$ cat src/rtl/vga_palette_ctrl.sv
// rtl/vga_palette_ctrl.sv - single-clock VGA scan-out with index FIFO and writable palette
module vga_palette_ctrl #(
  parameter int PAL_BITS   = 3,
  parameter int COLOR_W    = 8,
  parameter int FIFO_DEPTH = 16,
  parameter int CLK_DIV    = 4,
  parameter int H_ACTIVE   = 640,
  parameter int H_FP       = 16,
  parameter int H_SYNC     = 96,
  parameter int H_BP       = 48,
  parameter int V_ACTIVE   = 480,
  parameter int V_FP       = 10,
  parameter int V_SYNC     = 2,
  parameter int V_BP       = 33
) (
  input  logic                   clk_100mhz_buf,
  input  logic                   rst,
  input  logic [PAL_BITS-1:0]    pix_index,
  input  logic                   pix_valid,
  output logic                   pix_ready,
  input  logic                   pal_we,
  input  logic [PAL_BITS-1:0]    pal_addr,
  input  logic [3*COLOR_W-1:0]   pal_wdata,
  input  logic                   underflow_clr,
  output logic                   underflow,
  output logic                   frame_start,
  output logic                   blank,
  output logic                   hsync,
  output logic                   vsync,
  output logic                   comp_sync,
  output logic [COLOR_W-1:0]     pixel_r,
  output logic [COLOR_W-1:0]     pixel_g,
  output logic [COLOR_W-1:0]     pixel_b
);

  localparam int HT       = H_ACTIVE + H_FP + H_SYNC + H_BP;
  localparam int VT       = V_ACTIVE + V_FP + V_SYNC + V_BP;
  localparam int HW       = $clog2(HT);
  localparam int VW       = $clog2(VT);
  localparam int DW       = $clog2(CLK_DIV);
  localparam int AW       = $clog2(FIFO_DEPTH);
  localparam int PAL_N    = 1 << PAL_BITS;
  localparam int RGB_W    = 3 * COLOR_W;
  localparam int CH_SHIFT = (COLOR_W >= 8) ? 0 : 8 - COLOR_W;

  logic [DW-1:0] div;
  logic [HW-1:0] hc;
  logic [VW-1:0] vc;
  logic          pe;
  logic          active;
  logic          hs_win;
  logic          vs_win;

  assign pe     = (div == DW'(CLK_DIV - 1));
  assign active = (32'(hc) < H_ACTIVE) && (32'(vc) < V_ACTIVE);
  assign hs_win = (32'(hc) >= H_ACTIVE + H_FP) && (32'(hc) < H_ACTIVE + H_FP + H_SYNC);
  assign vs_win = (32'(vc) >= V_ACTIVE + V_FP) && (32'(vc) < V_ACTIVE + V_FP + V_SYNC);

  always_ff @(posedge clk_100mhz_buf) begin
    if (rst) begin
      div <= '0;
      hc  <= '0;
      vc  <= '0;
    end else if (pe) begin
      div <= '0;
      if (hc == HW'(HT - 1)) begin
        hc <= '0;
        vc <= (vc == VW'(VT - 1)) ? '0 : vc + 1'b1;
      end else begin
        hc <= hc + 1'b1;
      end
    end else begin
      div <= div + 1'b1;
    end
  end

  // Index FIFO; pointers wrap naturally because the depth is a power of two.
  logic [PAL_BITS-1:0] fifo_mem [FIFO_DEPTH];
  logic [AW-1:0]       wr_ptr;
  logic [AW-1:0]       rd_ptr;
  logic [AW:0]         count;
  logic                full;
  logic                empty;
  logic                push;
  logic                pop;

  assign full      = (count == (AW+1)'(FIFO_DEPTH));
  assign empty     = (count == '0);
  assign pix_ready = ~full;
  assign push      = pix_valid & ~full;
  assign pop       = pe & active & ~empty;

  always_ff @(posedge clk_100mhz_buf) begin
    if (rst) begin
      wr_ptr <= '0;
      rd_ptr <= '0;
      count  <= '0;
    end else begin
      if (push) wr_ptr <= wr_ptr + 1'b1;
      if (pop)  rd_ptr <= rd_ptr + 1'b1;
      count <= count + (AW+1)'(push) - (AW+1)'(pop);
    end
  end

  always_ff @(posedge clk_100mhz_buf) begin
    if (push) fifo_mem[wr_ptr] <= pix_index;
  end

  function automatic logic [COLOR_W-1:0] chan(input logic [7:0] v);
    logic [31:0] t;
    t = {24'd0, v} >> CH_SHIFT;
    return t[COLOR_W-1:0];
  endfunction

  function automatic logic [RGB_W-1:0] pal_default(input int i);
    logic [23:0] c;
    case (i)
      1:       c = 24'h00FF00;
      2:       c = 24'h0000FF;
      3:       c = 24'hFF0000;
      4:       c = 24'h66FFFF;
      5:       c = 24'hD3D3D3;
      6:       c = 24'hFFFFFF;
      7:       c = 24'hCCFF99;
      default: c = 24'h000000;
    endcase
    return {chan(c[23:16]), chan(c[15:8]), chan(c[7:0])};
  endfunction

  logic [RGB_W-1:0] pal [PAL_N];

  always_ff @(posedge clk_100mhz_buf) begin
    if (rst) begin
      for (int i = 0; i < PAL_N; i++) pal[i] <= pal_default(i);
    end else if (pal_we) begin
      pal[pal_addr] <= pal_wdata;
    end
  end

  // Lookup reads the pre-edge palette, so a same-cycle write is seen on the next pixel.
  logic [RGB_W-1:0] rgb_next;
  logic [RGB_W-1:0] rgb_q;

  assign rgb_next = !active ? '0 : (empty ? pal[0] : pal[fifo_mem[rd_ptr]]);
  assign pixel_r  = rgb_q[3*COLOR_W-1 -: COLOR_W];
  assign pixel_g  = rgb_q[2*COLOR_W-1 -: COLOR_W];
  assign pixel_b  = rgb_q[COLOR_W-1:0];

  always_ff @(posedge clk_100mhz_buf) begin
    if (rst) begin
      blank       <= 1'b0;
      hsync       <= 1'b1;
      vsync       <= 1'b1;
      comp_sync   <= 1'b1;
      rgb_q       <= '0;
      frame_start <= 1'b0;
      underflow   <= 1'b0;
    end else begin
      frame_start <= pe && (hc == '0) && (vc == '0);
      if (pe) begin
        blank     <= active;
        hsync     <= ~hs_win;
        vsync     <= ~vs_win;
        comp_sync <= ~hs_win & ~vs_win;
        rgb_q     <= rgb_next;
      end
      if (pe && active && empty) underflow <= 1'b1;
      else if (underflow_clr)    underflow <= 1'b0;
    end
  end

endmodule

$ cat config.mk
export PLATFORM = asap7
export DESIGN_NAME = vga_palette_ctrl
export DESIGN_NICKNAME = d
export VERILOG_FILES = /design/src/rtl/vga_palette_ctrl.sv
export SDC_FILE = /design/constraint.sdc
export NUM_CORES = 1
export LEC_CHECK = 0
export BUFFER_PORTS_ARGS = -buffer_cell BUFx4_ASAP7_75t_R
export CORE_MARGIN = 2
export CORE_UTILIZATION = 45
export CORNER = BC
export DETAILED_ROUTE_END_ITERATION = 8
export PLACE_DENSITY = 0.68
export SKIP_CTS_REPAIR_TIMING = 1
export SLEW_MARGIN = 20
export SYNTH_ARGS = -nofsm -noshare
export SYNTH_HDL_FRONTEND = slang
export SYNTH_SLANG_ARGS = --single-unit
$ cat constraint.sdc
# times in ps, capacitances in fF
create_clock -name clk_100mhz_buf -period 420 [get_ports clk_100mhz_buf]
set_clock_uncertainty 20 [all_clocks]
set_input_delay 63 -clock clk_100mhz_buf [delete_from_list [all_inputs] [get_ports clk_100mhz_buf]]
set_output_delay 63 -clock clk_100mhz_buf [all_outputs]
set_load 0.5 [all_outputs]
== Word level (Yosys, flattened, before mapping) ==
Memory sizes are Yosys's and may differ from the RTL's. A register that Yosys moved wholly into a read port is not among the register bits.
Cells that the tools add are included.
Widths: inputs -> output; s select.

* Memories kept: 2
* Word-level logic and storage cells: 72
* Bits in registers: 65
* Output and inout port bits: 31
* RAM bits: 240

* Equal/unequal tests: 4
* Reduce and logical (&&, ||, !) cells: 14
* Mux-type cells: 18
* $lt $le $gt $ge: 6
* $add $sub $neg: 7
* Bitwise logic cells: 8

{| class="wikitable"
|+ Memory list
! memory !! words !! bits a word !! rd ports !! clocked after memory_dff !! wr ports !! line !! text
|-
| pal || 8 || 24 || 2 || 0 || 8 || 130 || <nowiki>logic [RGB_W-1:0] pal [PAL_N];</nowiki>
|-
| fifo_mem || 16 || 3 || 1 || 1 || 1 || 78 || <nowiki>logic [PAL_BITS-1:0] fifo_mem [FIFO_DEPTH];</nowiki>
|}

{| class="wikitable"
|+ Operators by type and width
! operator !! number
|-
| $mux 24 || 3
|-
| $reduce_or 24->1 || 1
|-
| $add 10x1->10 const B || 2
|-
| $eq 10x10->1 const B || 2
|-
| $logic_not 10->1 || 2
|-
| $lt 10x10->1 const B || 2
|-
| $lt 10x9->1 const B || 2
|-
| $mux 10 || 2
|-
| $ge 10x10->1 const B || 1
|-
| $ge 10x9->1 const B || 1
|-
| $mux 1 || 10
|-
| $add 4x1->4 const B || 2
|-
| $mux 4 || 2
|-
| $logic_and 1x1->1 || 7
|-
| $add 5x1->5 || 1
|-
| $eq 5x5->1 const B || 1
|-
| $logic_not 5->1 || 1
|-
| $sub 5x1->5 || 1
|-
| $and 1x1->1 || 4
|-
| $not 1->1 || 4
|-
| $mux 3 || 1
|-
| $add 2x1->2 const B || 1
|-
| $eq 2x2->1 const B || 1
|-
| $reduce_and 2->1 || 1
|-
| 2 further kinds || 2
|}

== Depth between registers and ports, before layout ==
Gate-level depths: netlist of the first run.

* Depth in word-level cells: 6
* Mapped depth: 11
* Gate-level depth less buffers: 11

== Worst setup path before layout of the first run ==
OpenSTA, ideal clock, no wires.

* Kind: register -> register
* Start: reg div[0]
* End: reg vc[8]
* Setup time: 14.9 ps
* Period minus slack after synthesis: 319.4 ps
* Cell stages (with the launch flop): 9
* Arrival: 284.5 ps
* Slack: 100.6 ps
* Path buffers: 0
* Data required time: 385.1 ps
* Cells stage by stage: DFFHQNx1 -> OR4x1 -> OR4x1 -> OR4x1 -> OR4x1 -> OR2x2 -> OR3x1 -> XOR2x2 -> AND2x4

* Longest elaborated chain between the ends: 2

{| class="wikitable"
|+ Ends and longest elaborated chain
! what !! line !! text
|-
| from (decl) || 46 || <nowiki>logic [DW-1:0] div;</nowiki>
|-
| from (signal assigned) || 73 || <nowiki>div <= div + 1'b1;</nowiki>
|-
| $eq 2x2->1 || 54 || <nowiki>assign pe = (div == DW'(CLK_DIV - 1));</nowiki>
|-
| $reduce_and 2->1 (no source line) || -- ||
|-
| to (signal assigned) || 68 || <nowiki>vc <= (vc == VW'(VT - 1)) ? '0 : vc + 1'b1;</nowiki>
|-
| to (decl) || 48 || <nowiki>logic [VW-1:0] vc;</nowiki>
|}

No other way between the ends.
A chain may end at the register's enable or synchronous reset.

==> results of run 1 <==
layer usage:
metal / up-vias / wire, um / GRT usage
M4: 85 / 396 / 0.01743
M6: 0 / 0 / 0
M2: 8243 / 1892 / 0.1944
M3: 755 / 2249 / 0.1640
M7: - / 0 / 0
M1: 5682 / - / -
M5: 0 / 110 / 0.01585
stage by stage:
step	instances	power, mW	util
after global routing	1808	3.092	0.4896
after CTS	1786	3.021	0.4861
after floorplan	1641	2.087	-
final	1808	3.020	0.4896
after detailed placement	1758	2.207	0.4710
after global placement	1758	2.199	0.4710
layout by cell type (no fill, tap or decap), drive strengths merged, types with 2 or more instances in the layout:
master	n
AO32	11
AND4	10
NAND3	2
OA211	21
AO222	23
OR2	19
AND2	29
AO221	2
OAI22	61
OR4	13
NAND2	51
NOR2	62
OAI21	101
DFFHQN	309
AOI22	2
OR3	124
AOI21	5
AND3	117
AO21	145
AOI211	3
XOR2	6
XNOR2	9
AND5	2
OA21	204
INV	177
BUF	139
synthesized netlist by cell type (9+ instances only):
cell / instances / area, um^2
BUFx2: 132 / 9.623
AO32x1: 11 / 1.283
INVx1: 175 / 7.655
DFFHQNx1: 309 / 90.10
AO21x1: 145 / 12.68
NOR2x1: 62 / 5.424
AND4x1: 10 / 1.021
OR3x1: 124 / 10.85
AND2x2: 28 / 2.449
OAI22x1: 61 / 8.894
OA21x2: 204 / 20.82
NAND2x1: 51 / 4.461
AND3x1: 117 / 10.24
OR2x2: 19 / 1.662
AO222x2: 23 / 4.024
XNOR2x2: 9 / 1.443
OA211x2: 21 / 2.449
OAI21x1: 101 / 11.78
OR4x1: 13 / 1.327
final cells by class:
class	count	area, um^2	area share
Multi-Input combinational cell	1025	105.0	0.4653
Sequential cell	309	90.10	0.3995
Inverter	175	7.655	0.03394
Clock buffer	26	6.663	0.02954
Clock inverter	2	0.2916	0.001293
Tap cell	158	4.607	0.02043
Timing Repair Buffer	113	11.27	0.04997
sequential cells by signal (all words and copies together) (netlist names), 2 cells and up, named ones only:
register	count
wr_ptr	4
div	2
count	5
rgb_q	24
vc	10
hc	10
pal	192
rd_ptr	4
fifo_mem	48
power breakdown:
group | leakage (nW) | switching [mW] | internal [mW] | total (mW)
clock network | 6.78 | 0.398 | 0.444 | 0.841
registers | 45.3 | 0.0635 | 1.22 | 1.29
logic | 96.7 | 0.460 | 0.430 | 0.891
total | 149 | 0.921 | 2.10 | 3.02
path summary, 6_finish.rpt:
path,startpoint,end,cells past startpoint
max,flip-flop,rgb_q[0]$_SDFFE_PP0P_,9
min,pal_wdata[3],pal[0][3]$_SDFFCE_PN0P_,2
max reg2reg,flip-flop,rgb_q[0]$_SDFFE_PP0P_,9
min reg2reg,pal[2][13]$_SDFFCE_PN0P_,pal[2][13]$_SDFFCE_PN0P_,2
kinds of logic after synthesis:
group                      Yosys count
xor gates and xnor gates            15
and+or+nand+nor                    430
AOI/OAI and AO/OA                  579
buffers and inverters              307
adders and majority gates            1
DFF                                309
==> results.json, run 1 <==
{
  "status": "completed",
  "area_delta_synth_final_pct": 6.389,
  "avgRoutedWirePerCell_um": 2.571,
  "synth_warnings": 1,
  "worstPathRequired_ps": 463,
  "cp.arrival_ps": 394,
  "grt_usage": 0.08076,
  "firstDrtPassIters": 4,
  "globalRouteOverflowTotal": 0,
  "clkTransAtPathRegs_ps": 15,
  "first_global_vias": 13250,
  "p_per_area_mw_per_mm2": 13390,
  "path_buf_inv": 2,
  "synth_compound_area_frac": 0.3008,
  "grt_start_max_net_pins": 97,
  "num_rows": 79,
  "dpl.hpwl_um": 2846,
  "worst_pin_slew_ps": 236.7,
  "drt_iter0_markers": 390,
  "core_um2": 460.7,
  "start_kind": "flip-flop",
  "drive_above_1_share": 0.2770,
  "nFillCells": 2294,
  "hold_path_class": "in2reg",
  "finalWeightedCongestion": 0.5453,
  "io_buffers": 65,
  "path_class": "reg2reg",
  "p_leak_nw": 148.8,
  "synth_comb_area_leader": "compound AO/OA/AOI/OAI gates",
  "hold-worst-slack_ps": 1.190,
  "finalHoldViolations": 0,
  "cts.path.max_buffers": 3,
  "start_util": 0.4602,
  "setup_violations": 0,
  "setup_ws_ps": 69.00,
  "cts_num_sinks": 309,
  "syn_area_um2": 212.0,
  "path_delay_family": "compound AO/OA/AOI/OAI gates",
  "synth.net_count": 1677,
  "cts-root-buf": "BUFx8",
  "die_x_um": 25.71,
  "setup_tns_ps": 0,
  "ys_ff_latch": 309,
  "grt_pass1_wl_um": 7125,
  "fin_crit_ps": 351.0,
  "peakVddDrop_mv": 7.400,
  "slew_violations": 0,
  "clock.fmax_ghz": 2.849,
  "routed_wl_um": 4648,
  "io_pins": 66,
  "final_nets": 1678,
  "cts_tree": "done",
  "rsz0062_at_grt": "false",
  "die_h_um": 25.71,
  "yosys.area_share.adder": 0.0009628,
  "drc": 0,
  "max_slew_margin": 0.2604,
  "synth_xor_xnor_area_share": 0.01135,
  "crit_path_max_fanout": 23,
  "seq_area_frac_synth": 0.4250,
  "cap_viol_max_count": 0,
  "dr_total_vias": 14770,
  "clk_latency_ps": 70,
  "rrSetupSlack_ps": 69,
  "cp_cell_sequence": "INVx1, OA211x2, AO21x1, AOI22x1, NAND2x2, BUFx6f, OA21x2, AO32x1, AO222x2",
  "syn-instance-count": 1641,
  "cp-end-kind": "flip-flop",
  "place_ws_ps": 73.86,
  "die-area_um2": 660.7,
  "place_area_um2": 217.0,
  "crit_path_top_delay_cell": "DFFHQNx1",
  "yosysUniqueCellTypes": 30,
  "slowest_delay_ps": 69,
  "antenna_left": 0,
  "async_flop_share": 0,
  "synth_ff_type": "DFFHQNx1",
  "antenna_cells": 0,
  "cts_buffers": 18,
  "cts_htree_levels": 1,
  "fin_crit_sh": 0.8357,
  "final_cell_area_um2": 225.6,
  "avgViaCountPerCell": 8.166,
  "synth.avg_cell_area_um2": 0.1292,
  "synthSimpleGateAreaFrac": 0.1804
}
No activity file was read; power rests on OpenSTA's default activity.
==> run 2: changes to the inputs <==
==> constraint.sdc (replaced) <==
# times in ps, capacitances in fF
create_clock -name clk_100mhz_buf -period 356 [get_ports clk_100mhz_buf]
set_clock_uncertainty 20 [all_clocks]
set_input_delay 53.4 -clock clk_100mhz_buf [delete_from_list [all_inputs] [get_ports clk_100mhz_buf]]
set_output_delay 53.4 -clock clk_100mhz_buf [all_outputs]
set_load 0.5 [all_outputs]
==> run 2 against run 1 <==
  * First-iteration DRC count is 14% lower
  * Worst setup slack worse by 46 ps
  * Sequential power is 18% higher
  * Flip-flop and latch count stayed put
  * Critical path depth stayed put
  * Combinational power is 18% higher
  * Final cell count is 1.4% higher
  * Critical endpoint is now rgb_q[5]$_SDFFE_PP0P_
  * Largest power group unchanged
  * Highest routed layer unchanged
==> results.json, run 2 (synthesized netlist as in run 1, its figures left out) <==
{
  "final_nets": 1701,
  "die_x_um": 25.71,
  "setup_ws_ps": 23.09,
  "drc": 0,
  "cts.path.max_buffers": 3,
  "finalWeightedCongestion": 0.5459,
  "drive_above_1_share": 0.2888,
  "grt_pass1_wl_um": 7130,
  "nFillCells": 2296,
  "place_ws_ps": 15.25,
  "fin_crit_ps": 332.9,
  "start_kind": "flip-flop",
  "place_area_um2": 218.1,
  "first_global_vias": 13010,
  "cts_num_sinks": 309,
  "cp-end-kind": "flip-flop",
  "fin_crit_sh": 0.9351,
  "final_cell_area_um2": 229.0,
  "largest-register": "pal",
  "routed_wl_um": 4689,
  "start_util": 0.4602,
  "grt_start_max_net_pins": 123,
  "io_buffers": 65,
  "clk_latency_ps": 67,
  "cts_htree_levels": 1,
  "avgViaCountPerCell": 8.150,
  "setup_violations": 0,
  "drt_iter0_markers": 334,
  "peakVddDrop_mv": 7.117,
  "rsz0062_at_grt": "false",
  "dr_wl_m3_um": 2208,
  "die_h_um": 25.71,
  "largest_reg_flops": 192,
  "reg2reg_depth": 9,
  "cts_tree": "done",
  "cap_viol_max_count": 0,
  "num_rows": 79,
  "finalHoldViolations": 0,
  "cts_buffers": 18,
  "die-area_um2": 660.7,
  "crit_path_max_fanout": 47,
  "p_per_area_mw_per_mm2": 16070,
  "r2r_end": "rgb_q[5]$_SDFFE_PP0P_",
  "rrSetupSlack_ps": 23,
  "firstDrtPassIters": 4,
  "regArea_um2": 90.12,
  "clkTransAtPathRegs_ps": 16,
  "core_um2": 460.7,
  "worst_pin_slew_ps": 315.6,
  "final_cell_mix": "DFFHQNx1, OA21x2, INVx1",
  "status": "completed",
  "hold_path_class": "in2reg",
  "p_leak_nw": 153.0,
  "worstPathRequired_ps": 400,
  "layout_commonest_cell": "DFFHQNx1",
  "area_delta_synth_final_pct": 8.032,
  "wl_m2_um": 1896,
  "route.m4.wl_um": 442,
  "path_class": "reg2reg",
  "cp.arrival_ps": 377,
  "clock.fmax_ghz": 3.004,
  "globalRouteOverflowTotal": 0,
  "cts-root-buf": "BUFx8",
  "dpl.hpwl_um": 2847,
  "avgRoutedWirePerCell_um": 2.557,
  "endpoint": "rgb_q[5]$_SDFFE_PP0P_",
  "io_pins": 66,
  "dr_total_vias": 14950,
  "grt_usage": 0.08118,
  "largest_registers": "pal (192), fifo_mem (48), rgb_q (24)",
  "max_slew_margin": 0.01372,
  "slew_violations": 0,
  "hold_depth": 3,
  "antenna_cells": 0,
  "antenna_left": 0,
  "setup_tns_ps": 0,
  "multi_input_area_um2": 105.0
}
run 2: cell count changes in the layout (fill, tap and decap cells not counted), moves of 3 or more:
cell,change
BUFx24,+4
BUFx3,+9
BUFx2,+16
BUFx4f,-3
run 2: power breakdown:
part	leakage, nW	switching (mW)	internal (mW)
combinational	99.6	0.544	0.505
clock	8.05	0.486	0.624
sequential	45.4	0.0756	1.45
total	153	1.11	2.57
run 2: area by class of cell:
type,instances,share of cell area
clock buffers,28,0.03393
multi-input cells,1025,0.4583
flip-flops and latches,309,0.3935
inverters,175,0.03342
well taps,158,0.02012
repair buffers,136,0.05837
clock inverters,3,0.002419
run 2: how the worst min path moves through the flow:
stage	from	end	slack (ps)
final	pal_wdata[10]	pal[2][10]$_SDFFCE_PN0P_	1
after floorplan	pal[2][10]$_SDFFCE_PN0P_	pal[2][10]$_SDFFCE_PN0P_	25
after global placement	pal[2][14]$_SDFFCE_PN0P_	pal[2][14]$_SDFFCE_PN0P_	25
after CTS	underflow_clr	underflow$_SDFFE_PP0P_	-13
after global routing	pal_wdata[6]	pal[7][6]$_SDFFCE_PN0P_	0.2
after detailed placement	pal[2][8]$_SDFFCE_PN0P_	pal[2][8]$_SDFFCE_PN0P_	26
run 2: metal layers:
| layer | track usage | up-vias | part of all wire |
|---|---|---|---|
| M5 | 0.01839 | 0 | 0.030 |
| M6 | 0 | 0 | 0 |
| M4 | 0.01490 | 108 | 0.094 |
| M7 | 0 | - | 0 |
| M2 | 0.2015 | 8257 | 0.40 |
| M1 | - | 5731 | - |
| M3 | 0.1600 | 851 | 0.47 |
run 2: critical path, stage by stage, from the launching register on:
cell and delay (ps):
DFFHQNx2 62, INVx1 25, OA211x2 36, AO21x1 18
AOI22x1 24, NAND2x2 14, BUFx6f 22, OA21x2 31
AO32x1 23, AO222x2 28
run 2: metrics by stage:
step / power [mW] / std cells / utilization / hold slack, ps
2_1_floorplan: 2.463 / 1641 / - / 24.74
3_3_place_gp: 2.593 / 1767 / 0.4733 / 25.41
3_5_place_dp: 2.598 / 1767 / 0.4733 / 25.77
4_1_cts: 3.676 / 1798 / 0.4914 / -12.97
5_1_grt: 3.771 / 1834 / 0.4971 / 0.1681
6_report: 3.680 / 1834 / 0.4971 / 1.218
